**config.mk**
```make
export PLATFORM = ihp-sg13g2
export DESIGN_NAME = branch_predictor
export DESIGN_NICKNAME = d
export VERILOG_FILES = /design/src/rtl/branch_predictor.sv
export SDC_FILE = /design/constraint.sdc
export NUM_CORES = 1
export LEC_CHECK = 0
export BUFFER_PORTS_ARGS = -buffer_cell sg13g2_buf_2
export CAP_MARGIN = 5
export CORE_ASPECT_RATIO = 2
export CORE_MARGIN = 22
export CORE_UTILIZATION = 40
export CTS_BUF_LIST = sg13g2_buf_4
export DETAILED_ROUTE_END_ITERATION = 12
export PLACE_DENSITY_LB_ADDON = 0.15
export SYNTH_ARGS = -nofsm -noshare
export SYNTH_HDL_FRONTEND = slang
export SYNTH_SLANG_ARGS = --single-unit
```
**constraint.sdc**
```tcl
create_clock -name clk -period 3.7 [get_ports clk]
set_input_delay 0.37 -clock clk [delete_from_list [all_inputs] [get_ports clk]]
set_output_delay 0.37 -clock clk [all_outputs]
set_load 0.005 [all_outputs]
```
**src/rtl/branch_predictor.sv**
```systemverilog
// branch_predictor: direct-mapped dynamic branch predictor for the RV32 pipeline.
// IF side: asynchronous lookup of a 2-bit saturating counter plus a tagged
// target buffer. EX side: trains on the resolved outcome and raises a redirect
// when the piped prediction was wrong.
// Optional feature macro: BP_STATS_EN adds br_cnt / miss_cnt statistics ports.
//
// ex_valid is a plain qualifier (no ready): when low, the EX inputs are
// ignored and no state changes; when high with is_br or is_jump set, the
// outcome is consumed on the rising edge that ends the cycle.
module branch_predictor #(
  parameter int ADDR_W = 32,
  parameter int IDX_W  = 4,
  parameter int TAG_W  = ADDR_W - IDX_W - 2
) (
  input  logic              clk,
  input  logic              rstn,
  input  logic [ADDR_W-1:0] if_pc,
  output logic              pred_taken,
  output logic [ADDR_W-1:0] pred_target,
  input  logic              ex_valid,
  input  logic [ADDR_W-1:0] ex_pc,
  input  logic              ex_is_br,
  input  logic              ex_is_jump,
  input  logic              ex_taken,
  input  logic [ADDR_W-1:0] ex_target,
  input  logic              ex_pred_taken,
  input  logic [ADDR_W-1:0] ex_pred_target,
  output logic              mispredict,
  output logic [ADDR_W-1:0] redirect_pc
`ifdef BP_STATS_EN
  ,
  output logic [31:0]       br_cnt,
  output logic [31:0]       miss_cnt
`endif
);

  localparam int ENTRIES = 1 << IDX_W;

  // Counter encoding: 00 strongly not-taken .. 11 strongly taken.
  logic [ENTRIES-1:0] valid_q;
  logic [1:0]         ctr_q [ENTRIES];
  logic [TAG_W-1:0]   tag_q [ENTRIES];
  logic [ADDR_W-1:0]  tgt_q [ENTRIES];

  logic [IDX_W-1:0] if_idx, ex_idx;
  logic [TAG_W-1:0] if_tag, ex_tag;
  logic             if_hit, ex_hit;
  logic             train, ctr_we;
  logic [1:0]       ctr_old, ctr_nxt;
  logic             unused_pc_bits;

  assign if_idx = if_pc[IDX_W+1:2];
  assign if_tag = if_pc[ADDR_W-1:IDX_W+2];
  assign ex_idx = ex_pc[IDX_W+1:2];
  assign ex_tag = ex_pc[ADDR_W-1:IDX_W+2];

  // Instructions are word aligned; the byte-offset bits never select anything.
  assign unused_pc_bits = ^{if_pc[1:0], ex_pc[1:0]};

  // IF lookup: no bypass, a same-cycle EX write is seen next cycle.
  assign if_hit      = valid_q[if_idx] && (tag_q[if_idx] == if_tag);
  assign pred_taken  = if_hit && ctr_q[if_idx][1];
  assign pred_target = pred_taken ? tgt_q[if_idx] : if_pc + ADDR_W'(4);

  // EX resolution: an illegal br+jump combination counts as a jump.
  assign train       = ex_valid && (ex_is_br || ex_is_jump);
  assign ex_hit      = valid_q[ex_idx] && (tag_q[ex_idx] == ex_tag);
  assign ctr_old     = ctr_q[ex_idx];
  assign ctr_we      = train && (ex_hit || ex_taken);
  assign mispredict  = train && ((ex_taken != ex_pred_taken) ||
                                 (ex_taken && (ex_target != ex_pred_target)));
  assign redirect_pc = ex_taken ? ex_target : ex_pc + ADDR_W'(4);

  // Next counter value: saturating step on a hit, fresh bias on allocation.
  always_comb begin
    ctr_nxt = ctr_old;
    if (ex_hit) begin
      if (ex_taken) begin
        if (ctr_old != 2'b11) ctr_nxt = ctr_old + 2'd1;
      end else begin
        if (ctr_old != 2'b00) ctr_nxt = ctr_old - 2'd1;
      end
    end else begin
      ctr_nxt = ex_is_jump ? 2'b11 : 2'b10;
    end
  end

  // Valid bits and counters: reset wins over any training write.
  always_ff @(posedge clk) begin
    if (!rstn) begin
      valid_q <= '0;
      for (int i = 0; i < ENTRIES; i++) ctr_q[i] <= 2'b01;
    end else if (ctr_we) begin
      valid_q[ex_idx] <= 1'b1;
      ctr_q[ex_idx]   <= ctr_nxt;
    end
  end

  // Tag and target: any taken outcome (hit or allocation) rewrites them.
  always_ff @(posedge clk) begin
    if (rstn && train && ex_taken) begin
      tag_q[ex_idx] <= ex_tag;
      tgt_q[ex_idx] <= ex_target;
    end
  end

`ifdef BP_STATS_EN
  // Statistics: count training events and mispredicts, wrap at 2^32.
  always_ff @(posedge clk) begin
    if (!rstn) begin
      br_cnt   <= '0;
      miss_cnt <= '0;
    end else begin
      if (train)      br_cnt   <= br_cnt + 32'd1;
      if (mispredict) miss_cnt <= miss_cnt + 32'd1;
    end
  end
`endif

endmodule

```
**ihp-sg13g2_excerpts/config.mk**
```make
# Some lines of ihp-sg13g2/config.mk
# A value set with ?= is a default, which the design's own settings replace.
export DONT_USE_CELLS += \
sg13g2_lgcp_1 \
sg13g2_sighold \
sg13g2_slgcp_1 \
sg13g2_dfrbp_2
export IO_PLACER_V ?= Metal2
export IO_PLACER_H ?= Metal3
export CORE_MARGIN ?= 17.5
export PLACE_DENSITY ?= 0.65
export MIN_ROUTING_LAYER    ?= Metal2
export MAX_ROUTING_LAYER    ?= Metal5
```
**ihp-sg13g2_excerpts/tech.lef**
```lef
# Some lines of ihp-sg13g2/lef/sg13g2_tech.lef
LAYER Metal2
  TYPE ROUTING ;
  DIRECTION VERTICAL ;
  PITCH 0.48 ;
  WIDTH 0.20 ;
END Metal2
LAYER Metal3
  TYPE ROUTING ;
  DIRECTION HORIZONTAL ;
  PITCH 0.42 ;
  WIDTH 0.20 ;
END Metal3
LAYER Metal4
  TYPE ROUTING ;
  DIRECTION VERTICAL ;
  PITCH 0.48 ;
  WIDTH 0.20 ;
END Metal4
LAYER Metal5
  TYPE ROUTING ;
  DIRECTION HORIZONTAL ;
  PITCH 0.42 ;
  WIDTH 0.20 ;
END Metal5
# Some lines of ihp-sg13g2/lef/sg13g2_stdcell.lef
SITE CoreSite
  CLASS CORE ;
  SIZE 0.48 BY 3.78 ;
END CoreSite
```
**ihp-sg13g2_excerpts/setRC.tcl**
```tcl
# Some lines of ihp-sg13g2/setRC.tcl
# kohm/um and pF/um, for estimates until the routed wires are extracted.
set_layer_rc -layer Metal2 -resistance 2.53519E-03 -capacitance 1.69121E-04
set_layer_rc -layer Metal3 -resistance 1.54329E-03 -capacitance 1.82832E-04
set_layer_rc -layer Metal4 -resistance 6.31424E-04 -capacitance 1.66454E-04
set_layer_rc -layer Metal5 -resistance 6.84051E-04 -capacitance 8.57431E-05
set_wire_rc -signal -resistance 2.07259E-03 -capacitance 1.73072E-04
set_wire_rc -clock -resistance 2.48603E-03 -capacitance 1.44812E-04
```
**ihp-sg13g2_excerpts/cells.lib**
```liberty
/* An excerpt, not the whole library; the values are those that the flow read. It holds, for a
   selection of cell families, the type with the most instances after synthesis of the first run. It
   also covers part of the worst setup path after layout of the first run. Delay tables are given
   for some arcs of that path. Of an arc's conditions, only those that set its delay on the path are
   kept. Everything else is left out. */
/* ihp-sg13g2/lib/sg13g2_stdcell_typ_1p20V_25C.lib */
library (sg13g2_stdcell_typ_1p20V_25C) {
  delay_model : table_lookup;
  capacitive_load_unit (1,pf);
  leakage_power_unit : "1pW";
  time_unit : "1ns";
  voltage_unit : "1V";
  nom_temperature : 25;
  nom_voltage : 1.2;
  operating_conditions (sg13g2_stdcell_typ_1p20V_25C) {
    process : 1;
    temperature : 25;
    voltage : 1.2;
  }
  lu_table_template (TIMING_DELAY_7x7ds1) {
    variable_1 : input_net_transition;
    variable_2 : total_output_net_capacitance;
  }
  cell (sg13g2_buf_1) {
    area : 7.2576;
    cell_leakage_power : 110.317;
    pin (X) {
      direction : "output";
      function : "A";
      max_capacitance : 0.3;
    }
    pin (A) {
      direction : "input";
      capacitance : 0.00226339;
    }
  }
  cell (sg13g2_dfrbpq_1) {
    area : 48.9888;
    cell_leakage_power : 510.516;
    pin (Q) {
      direction : "output";
      function : "IQ";
      max_capacitance : 0.3;
    }
    pin (CLK) {
      direction : "input";
      capacitance : 0.00276968;
    }
    pin (D) {
      direction : "input";
      capacitance : 0.00141962;
    }
    pin (RESET_B) {
      direction : "input";
      capacitance : 0.00508666;
    }
    ff (IQ,IQN) {
      clear : "RESET_B'";
      clocked_on : "CLK";
      next_state : "D";
    }
  }
  cell (sg13g2_mux2_1) {
    area : 18.144;
    cell_leakage_power : 246.339;
    pin (X) {
      direction : "output";
      function : "(!S*A0)+(S*A1)";
      max_capacitance : 0.3;
    }
    pin (A0) {
      direction : "input";
      capacitance : 0.00278055;
    }
    pin (A1) {
      direction : "input";
      capacitance : 0.00288461;
    }
    pin (S) {
      direction : "input";
      capacitance : 0.00505031;
    }
  }
  cell (sg13g2_mux4_1) {
    area : 38.1024;
    pin (X) {
      direction : "output";
      function : "(A0*(!S0*!S1))+(A1*(S0*!S1))+(A2*(!S0*S1))+(A3*(S0*S1))";
      max_capacitance : 0.3;
      timing () {
        related_pin : "S0";
        timing_sense : negative_unate;
        timing_type : combinational;
        when : "(A2 * !A3 * S1)";
        cell_fall (TIMING_DELAY_7x7ds1) {
          index_1 ("0.0186, 0.0966, 0.174, 0.3294, 0.6408, 1.263, 2.5074");
          index_2 ("0.001, 0.0234, 0.039, 0.0648, 0.108, 0.18, 0.3");
          values ( \
            "0.194835, 0.275779, 0.316005, 0.376246, 0.473544, 0.633285, 0.898353", \
            "0.234428, 0.315231, 0.355565, 0.416041, 0.513167, 0.672991, 0.938279", \
            "0.259685, 0.3404, 0.380296, 0.440952, 0.538142, 0.697789, 0.963171", \
            "0.296848, 0.377372, 0.417106, 0.477745, 0.574825, 0.734406, 0.999884", \
            "0.352369, 0.433161, 0.472763, 0.533236, 0.630368, 0.789764, 1.05485", \
            "0.432988, 0.514317, 0.554269, 0.61458, 0.711835, 0.871289, 1.13639", \
            "0.545097, 0.628162, 0.66899, 0.729649, 0.827378, 0.987331, 1.25271" \
          );
        }
      }
    }
    pin (A0) {
      direction : "input";
      capacitance : 0.0027824;
    }
    pin (A1) {
      direction : "input";
      capacitance : 0.00275974;
    }
    pin (A2) {
      direction : "input";
      capacitance : 0.00278105;
    }
    pin (A3) {
      direction : "input";
      capacitance : 0.00284281;
    }
    pin (S0) {
      direction : "input";
      capacitance : 0.00824878;
    }
    pin (S1) {
      direction : "input";
      capacitance : 0.00501805;
    }
  }
  cell (sg13g2_nand2_1) {
    area : 7.2576;
    cell_leakage_power : 81.2456;
    pin (Y) {
      direction : "output";
      function : "!(A*B)";
      max_capacitance : 0.3;
    }
    pin (A) {
      direction : "input";
      capacitance : 0.00288593;
    }
    pin (B) {
      direction : "input";
      capacitance : 0.00297812;
    }
  }
  cell (sg13g2_nand4_1) {
    area : 10.8864;
    pin (Y) {
      direction : "output";
      function : "!(A*B*C*D)";
      max_capacitance : 0.3;
      timing () {
        related_pin : "C";
        timing_sense : negative_unate;
        timing_type : combinational;
        cell_fall (TIMING_DELAY_7x7ds1) {
          index_1 ("0.0186, 0.0966, 0.174, 0.3294, 0.6408, 1.263, 2.5074");
          index_2 ("0.001, 0.0234, 0.039, 0.0648, 0.108, 0.18, 0.3");
          values ( \
            "0.0791897, 0.257114, 0.379621, 0.581898, 0.920276, 1.48483, 2.42468", \
            "0.10484, 0.287102, 0.410026, 0.612881, 0.951772, 1.51633, 2.45636", \
            "0.122763, 0.31317, 0.436788, 0.639716, 0.978718, 1.5433, 2.48382", \
            "0.149237, 0.359991, 0.487556, 0.692292, 1.03187, 1.59691, 2.53813", \
            "0.184844, 0.43981, 0.57861, 0.793643, 1.13878, 1.70466, 2.64554", \
            "0.231357, 0.56474, 0.728882, 0.968928, 1.3381, 1.91894, 2.86522", \
            "0.305536, 0.750595, 0.96008, 1.24848, 1.67121, 2.30329, 3.28792" \
          );
        }
      }
    }
    pin (A) {
      direction : "input";
      capacitance : 0.00287103;
    }
    pin (B) {
      direction : "input";
      capacitance : 0.00301034;
    }
    pin (C) {
      direction : "input";
      capacitance : 0.00302907;
    }
    pin (D) {
      direction : "input";
      capacitance : 0.00299934;
    }
  }
  cell (sg13g2_xnor2_1) {
    area : 14.5152;
    pin (Y) {
      direction : "output";
      function : "!(A^B)";
      max_capacitance : 0.3;
      timing () {
        related_pin : "B";
        timing_sense : non_unate;
        timing_type : combinational;
        cell_rise (TIMING_DELAY_7x7ds1) {
          index_1 ("0.0186, 0.0966, 0.174, 0.3294, 0.6408, 1.263, 2.5074");
          index_2 ("0.001, 0.0234, 0.039, 0.0648, 0.108, 0.18, 0.3");
          values ( \
            "0.04714, 0.18021, 0.270233, 0.418857, 0.667403, 1.08137, 1.77114", \
            "0.0754391, 0.216223, 0.306536, 0.455278, 0.70431, 1.11826, 1.80917", \
            "0.0931871, 0.250497, 0.341779, 0.490536, 0.739384, 1.15429, 1.84316", \
            "0.117208, 0.310498, 0.410206, 0.56315, 0.812356, 1.22616, 1.91621", \
            "0.149833, 0.402467, 0.524303, 0.697577, 0.959387, 1.37655, 2.06584", \
            "0.191337, 0.52849, 0.685582, 0.903255, 1.20989, 1.66133, 2.36013", \
            "0.243792, 0.692733, 0.905899, 1.19166, 1.58563, 2.13011, 2.91259" \
          );
        }
      }
    }
    pin (A) {
      direction : "input";
      capacitance : 0.00562179;
    }
    pin (B) {
      direction : "input";
      capacitance : 0.00508831;
    }
  }
}
```
# Cells and area after synthesis of the first run, for the excerpt's cell types
[synth_cell_usage]
columns = ["lib_cell", "n", "total_area_um2"]
rows = [
  ["dfrbpq_1", 976, 47813.1],
  ["mux2_1", 768, 13934.6],
  ["mux4_1", 394, 15012.3],
  ["nand2_1", 381, 2765.1],
  ["buf_1", 375, 2721.6],
  ["xnor2_1", 92, 1335.4],
  ["nand4_1", 48, 522.5],
  ["types not in the excerpt (28)", 810, 8011.5],
  ["total", 3844, 92116.2],
]

# Cell delays on the worst setup path of the routed design of the first run
# Loads are pin plus wire capacitance. Wire resistance can move a delay away from a plain table lookup.
[layout_launch]
path_type = "input to output"
input_arrival_ns = 0.3700
[layout_arcs]
columns = ["lib_cell", "arc", "edge_in_out", "input_wire_delay_ns", "input_transition_ns", "load_pF", "cell_delay_ns", "out_arrival_ns"]
rows = [
  ["buf_2", "A -> X", "rise -> rise", 0.0001, 0.0001, 0.0726, 0.1510, 0.5211],
  ["buf_8", "A -> X", "rise -> rise", 0.0042, 0.1542, 0.0688, 0.1375, 0.6629],
  ["buf_2", "A -> X", "rise -> rise", 0.0050, 0.0514, 0.0907, 0.2028, 0.8706],
  ["buf_2", "A -> X", "rise -> rise", 0.0012, 0.1901, 0.0636, 0.2174, 1.0892],
  ["mux4_1", "S0 -> X", "rise -> fall", 0.0004, 0.1366, 0.0096, 0.2785, 1.3681],
  ["mux4_1", "A3 -> X", "fall -> fall", 0.0002, 0.0581, 0.0080, 0.2122, 1.5804],
  ["xnor2_1", "B -> Y", "fall -> rise", 0.0001, 0.0613, 0.0136, 0.1397, 1.7202],
  ["nand4_1", "C -> Y", "rise -> fall", 0.0003, 0.1421, 0.0094, 0.1855, 1.9060],
  ["nor4_1", "D -> Y", "fall -> rise", 0.0002, 0.1483, 0.0039, 0.1436, 2.0499],
  ["buf_1", "A -> X", "rise -> rise", 0.0000, 0.1396, 0.0258, 0.1674, 2.2174],
  ["nand2_1", "B -> Y", "rise -> fall", 0.0009, 0.1117, 0.0081, 0.0969, 2.3152],
  ["buf_4", "A -> X", "fall -> fall", 0.0001, 0.0699, 0.0616, 0.1276, 2.4430],
  ["buf_2", "A -> X", "fall -> fall", 0.0036, 0.0625, 0.0608, 0.1583, 2.6049],
  ["a21oi_1", "A1 -> Y", "fall -> rise", 0.0029, 0.1017, 0.0375, 0.2939, 2.9017],
  ["buf_2", "A -> X", "rise -> rise", 0.0020, 0.3273, 0.0082, 0.1644, 3.0682],
]
[layout_path_end]
arrival_ns = 3.0683
required_ns = 3.3300
path_slack_ns = 0.2617

==> out/metrics.cfg, run 1 <==
[clocking]
cts_tree=built
clk_pin_slew_worst_paths_ns=0.05
cts-htree-levels=5
cts_sinks=976
root_buffer=buf_4
cts_buffers=205
insertion_delay_ns=0.70
clockBufferDepth=4

[power]
peakVddDrop_mv=5.92
leakage_nw=8250
powerDensity_nw_per_um2=225
power_w=0.0238

[synthesis]
yosysTopAreaCell=dfrbpq_1
yosysMostFrequentCell=dfrbpq_1
netlist_top_cells_area=dfrbpq_1 52%, mux4_1 16%, mux2_1 15%
ys_seq_area_share_pct=51.9
synth_top_cell_area_share_pct=51.9
netlist_area_um2=92100
syn-instance-count=3844
synthFlopType=dfrbpq_1
synthDistinctLibCells=35
ys_ff_latch=976
syn_area_per_cell_um2=24.0
ys_warn_count=1
synthTopCellsByCount=976 x dfrbpq_1, 768 x mux2_1, 394 x mux4_1

[timing]
worst_pin_slew_ns=0.562
drv_fanout=2
fin_crit_sh_pct=92.9
setup_viol=0
hold-worst-slack_ns=0.155
clock_skew_ns=0.0423
slew_headroom_pct=77.6
finalMaxSlewViolations=0
max_freq_ghz=0.291
period_needed_ns=3.44
hold_viol=0

[route]
routed_wirelength_um=245000
vias_per_cell=6.50
detail_route.wl_per_cell_um=44.6
drc=0
metal4_length_um=11300
wl_metal2_um=132000
wl_metal3_um=101000
drt_iter0_markers=2372
dr.pass1.iters=5
vias=35700
detail-route-antenna-nets=0

[placement]
port_buffers=200
dp_hpwl_um=193000
gp_congestion=0.568

[global_route]
track_usage_pct=11.2
antenna_found_initial=2
grt_max_degree=17
overflow=0
grt_pass1_wl_um=336000
grt_pass1_vias=36300

[cells_and_area]
area_delta_synth_final_pct=15.2
multiInputGateArea_um2=40100
drive_gt1_share_pct=9.61
seqCellArea_um2=47800
nFillCells=13000
nets=5531

[outcome]
outcome=finished, violations left
violations=max-fanout violations

[floorplanning]
die_w_um=383
fp.dieH_um=723
die_area_um2=277000
taps=0
core_um2=229000
start_util_pct=40.2
ioPinCount=201
rows=179

[flow_run]
cap_violations=0

[critical_path]
path_max_fanout=8
start_kind=input pin
endpoint_kind=output port
path_class=in2out
worstPathArrival_ns=3.07
critPathRequiredTime_ns=3.33

[min_path]
hold_path_class=in2reg

-- logic make-up (layout without fill, tap and decap cells) --
family | count (synthesis) | count (layout) | share of synthesized area, %
compound gates | 402 | 402 | 4.07
simple gates | 662 | 662 | 5.91
other cells | 1 | 982 | 0.00788
mux | 1162 | 1162 | 31.4
buf+inv | 507 | 1172 | 4.57
flops | 976 | 976 | 51.9
xor+xnor | 134 | 134 | 2.11
-- placed cells by master (no fill, tap or decap), types with 3 or more instances in the layout --
master / count
and2_1: 28
xor2_1: 42
nor4_1: 12
buf_8: 8
buf_4: 236
nand2_1: 381
xnor2_1: 92
nor3_1: 10
tiehi: 976
inv_4: 3
nor2_1: 50
mux2_1: 768
mux4_1: 394
nand3_1: 41
inv_1: 113
and4_1: 7
inv_2: 10
a221oi_1: 10
dlygate4sd3_1: 52
o21ai_1: 319
buf_2: 266
antennanp: 6
nor2b_1: 14
nand2b_1: 55
and3_1: 6
nand4_1: 48
a22oi_1: 23
a21oi_1: 48
buf_1: 484
dfrbpq_1: 976
-- final cells by class --
| class | count | area share (%) |
|---|---|---|
| Sequential cell | 976 | 45.1 |
| Multi-Input combinational cell | 2360 | 37.8 |
| Timing Repair Buffer | 837 | 6.93 |
| Tie cell | 976 | 6.67 |
| Clock buffer | 209 | 2.86 |
| Clock inverter | 86 | 0.474 |
| Inverter | 40 | 0.205 |
| Antenna cell | 6 | 0.0308 |
-- critical path: stages --
cell     delay (ns)
buf_2          0.15
buf_8          0.14
buf_2          0.20
buf_2          0.22
mux4_1         0.28
mux4_1         0.21
xnor2_1        0.14
nand4_1        0.19
nor4_1         0.14
buf_1          0.17
nand2_1        0.10
buf_4          0.13
buf_2          0.16
a21oi_1        0.29
buf_2          0.16
-- through the flow --
step           worst slack (ns)  setup TNS (ns)  area, um2  std cells  util, %
3_5_place_dp             0.0813               0     102000       5136     44.4
3_3_place_gp             0.0369               0     102000       5136     44.4
5_1_grt                -0.00183        -0.00183     106000       5484     46.3
2_1_floorplan              1.01               0      99200       4819        -
6_report                  0.262               0     106000       5490     46.3
4_1_cts                  0.0776               0     106000       5480     46.2
-- flip-flops by register name (all words and copies together) (netlist names) --
| name | flops |
|---|---|
| ctr_q | 32 |
| tag_q | 416 |
| valid_q | 16 |
| tgt_q | 512 |
-- power breakdown --
| group | internal, W | switching (W) |
|---|---|---|
| registers | 0.0157 | 0.000502 |
| logic | 0.00145 | 0.00124 |
| clock network | 0.00217 | 0.00279 |
| total | 0.0193 | 0.00453 |
-- final timing paths --
path	from	to	slack [ns]	depth (start not counted)
worst min-delay path	ex_pc[28]	tag_q[7][22]	0.15	4
worst min register to register	tag_q[8][10]	tag_q[8][10]	0.30	2
worst max-delay path	if_pc[2]	pred_target[3]	0.26	15
worst max register to register	tag_q[12][13]	ctr_q[6][1]	0.84	11
-- layer usage --
| metal | track usage [%] | part of all wire [%] | vias up |
|---|---|---|---|
| Metal1 | - | - | 17400 |
| Metal2 | 28.9 | 54 | 17200 |
| Metal3 | 16.6 | 41 | 979 |
| Metal4 | 0.709 | 4.6 | 29 |
| Metal5 | 0.0501 | 0.21 | - |
-- repair_timing --
item,4_1_cts,5_1_grt
hold buffers,49,3
resized for setup,0,2
setup buffers,0,1
endpoints found under the hold margin,118,16
endpoints found under the setup margin,0,2
Note: power is estimated with default switching activity, not from simulation.
==> run 2, diff against run 1 <==
--- a/config.mk
+++ b/config.mk
@@ -8,7 +8,7 @@
 export BUFFER_PORTS_ARGS = -buffer_cell sg13g2_buf_2
 export CAP_MARGIN = 5
 export CORE_ASPECT_RATIO = 2
-export CORE_MARGIN = 22
+export CORE_MARGIN = 20
 export CORE_UTILIZATION = 40
 export CTS_BUF_LIST = sg13g2_buf_4
 export DETAILED_ROUTE_END_ITERATION = 12
==> run 2 against run 1 <==
Compared with the run above: the flow still finishes with violations (max-fanout violations); largest power group unchanged; clock power up 1%; flip-flop and latch count is the same; core utilization increased by 0.42 points; routed wire length is 1.3% lower; worst hold slack gained 0.010 ns; critical path depth increased by 3; first-iteration DRC count down 3.5%; setup slack better by 0.011 ns; total power increased by 0.21%; design area is 0.33% higher; combinational power about the same; cell count rose by 0.36%.
==> out/metrics.cfg, run 2 (synthesis results as in run 1) <==
[outcome]
outcome=finished, violations left
violations=max-fanout violations

[global_route]
overflow=0
track_usage_pct=11.3
grt_pass1_wl_um=335000
grt_max_degree=17
antenna_found_initial=5
grt_pass1_vias=36400

[route]
detail_route.wl_per_cell_um=43.8
routed_wirelength_um=242000
drc=0
vias_per_cell=6.48
drt_iter0_markers=2290
dr.pass1.iters=5
detail-route-antenna-nets=0
vias=35700

[power]
peakVddDrop_mv=6.83
clockPowerShare_pct=21.0
internal_power_w=0.0193
power_w=0.0239
switchingPower_w=0.00456
leakage_nw=8160
powerDensity_nw_per_um2=224
combinationalPowerShare_pct=11.2
swShare_pct=19.1
power_frac_seq_pct=67.8

[clocking]
cts_buffers=206
insertion_delay_ns=0.69
cts_sinks=976
root_buffer=buf_4
clockBufferDepth=4
clk_pin_slew_worst_paths_ns=0.05
cts_tree=built
cts-htree-levels=5

[cells_and_area]
area_delta_synth_final_pct=15.6
antenna_cells=0
top_regs=tgt_q: 512 flops, tag_q: 416 flops, ctr_q: 32 flops
regMostFlops=tgt_q
nFillCells=12900
nets=5544
largest_register_ffs=512
layout.cells.most_common_list=976 x dfrbpq_1, 976 x tiehi, 768 x mux2_1
drive_gt1_share_pct=10.5

[timing]
worst_pin_slew_ns=0.798
slew_headroom_pct=68.2
finalSetupTns_ns=0
max_freq_ghz=0.292
rsz0062_at_grt=false
drv_fanout=1
finalMaxSlewViolations=0
period_needed_ns=3.43
hold_viol=0
clock_skew_ns=0.0385
setup_viol=0
fin_crit_sh_pct=92.6

[critical_path]
r2r_start=tag_q[15][13]
start_kind=input pin
worstSetupStartpoint=if_pc[3]
rr_worst_depth=13
rr_endpoint=ctr_q[8][1]
crit_family=buffers and inverters
worstPathArrival_ns=3.06
endpoint_kind=output port
cp_slowest_cell=nor3_1
crit_buf_inv=10
critical_path.cell_chain=buf_2 -> buf_8 -> buf_2 -> buf_2 -> buf_1 -> mux4_1 -> mux4_1 -> xnor2_1 -> nand3_1 -> nor3_1 -> buf_1 -> nand2_1 -> buf_4 -> buf_1 -> buf_4 -> nor2_1 -> a21oi_1 -> buf_2
max_stage_delay_ns=0.34
path_class=in2out
critPathRequiredTime_ns=3.33
r2r_setup_slack_ns=0.77
crit_top_cell=buf_2
path_max_fanout=8

[min_path]
min_from=ex_pc[16]
holdPathEnd=tag_q[15][10]
hold_path_depth=3
hold_path_class=in2reg

[floorplanning]
core_um2=228000
ioPinCount=201
die_w_um=379
start_util_pct=40.4
rows=178
fp.dieH_um=719
die_area_um2=273000
taps=0

[placement]
gp_congestion=0.540
dp_hpwl_um=190000
port_buffers=200

[flow_run]
cap_violations=0

-- run 2: changes by cell type in the layout (fill, tap and decap cells not counted), sizes merged --
cell / before / now
buf: 994 / 1005
antennanp: 6 / 0
dlygate4sd3: 52 / 53
inv: 126 / 140
-- run 2: tightest hold or removal path, delay by kind of cell --
family | cells | cell delay (ns)
buf+inv | 2 | 0.28
mux | 1 | 0.16
-- run 2: timing repair --
action | 4_1_cts | 5_1_grt
resized for setup | 0 | 1
setup endpoints to repair | 0 | 4
hold buffers | 50 | 3
endpoints found under the hold margin | 101 | 17
setup buffers | 0 | 0
-- run 2: metrics by stage --
step	cell area, um2	cells	worst slack (ns)	utilization, %	hold WS, ns
after CTS	106000	5507	0.109	46.7	0.0403
after floorplan	99200	4819	1.01	-	0.270
after global routing	106000	5510	0.0535	46.7	0.000577
after detailed placement	102000	5148	0.101	44.7	0.285
after global placement	102000	5148	0.121	44.7	0.281
final	106000	5510	0.273	46.7	0.165
-- run 2: power groups by stage --
stage / clock (W) / sequential [W] / combinational [W]
after global routing: 0.00546 / 0.0163 / 0.00289
after CTS: 0.00500 / 0.0162 / 0.00267
final: 0.00502 / 0.0162 / 0.00268
after global placement: 0 / 0.0164 / 0.00260
after detailed placement: 0 / 0.0164 / 0.00262
after floorplan: 0 / 0.0162 / 0.00193
-- run 2: layout make-up --
type                       count  area (um2)  area share [%]
timing repair buffer         849        7630            7.16
tie                          976        7080            6.65
multi-input combinational   2360       40100            37.6
clock buffer                 209        3030            2.85
clock inverter               100         619           0.581
inverter                      40         218           0.204
sequential                   976       47800            44.9
-- run 2: how the worst max path moves through the flow --
stage / endpoint / slack, ns / cells after the start
6_report: pred_target[2] / 0.27 / 18
2_1_floorplan: redirect_pc[31] / 1.01 / 16
3_5_place_dp: ctr_q[8][0] / 0.10 / 16
4_1_cts: pred_target[2] / 0.11 / 17
3_3_place_gp: pred_target[2] / 0.12 / 17
5_1_grt: redirect_pc[31] / 0.05 / 13
-- run 2: metal layers --
layer	vias to the layer above	global-route usage, %	part of all wire, %	wire length [um]
Metal5	-	0	0.048	116
Metal4	12	0.709	4.7	11200
Metal3	988	16.7	41	99200
Metal2	17300	29.2	54	131000
Metal1	17500	-	-	-
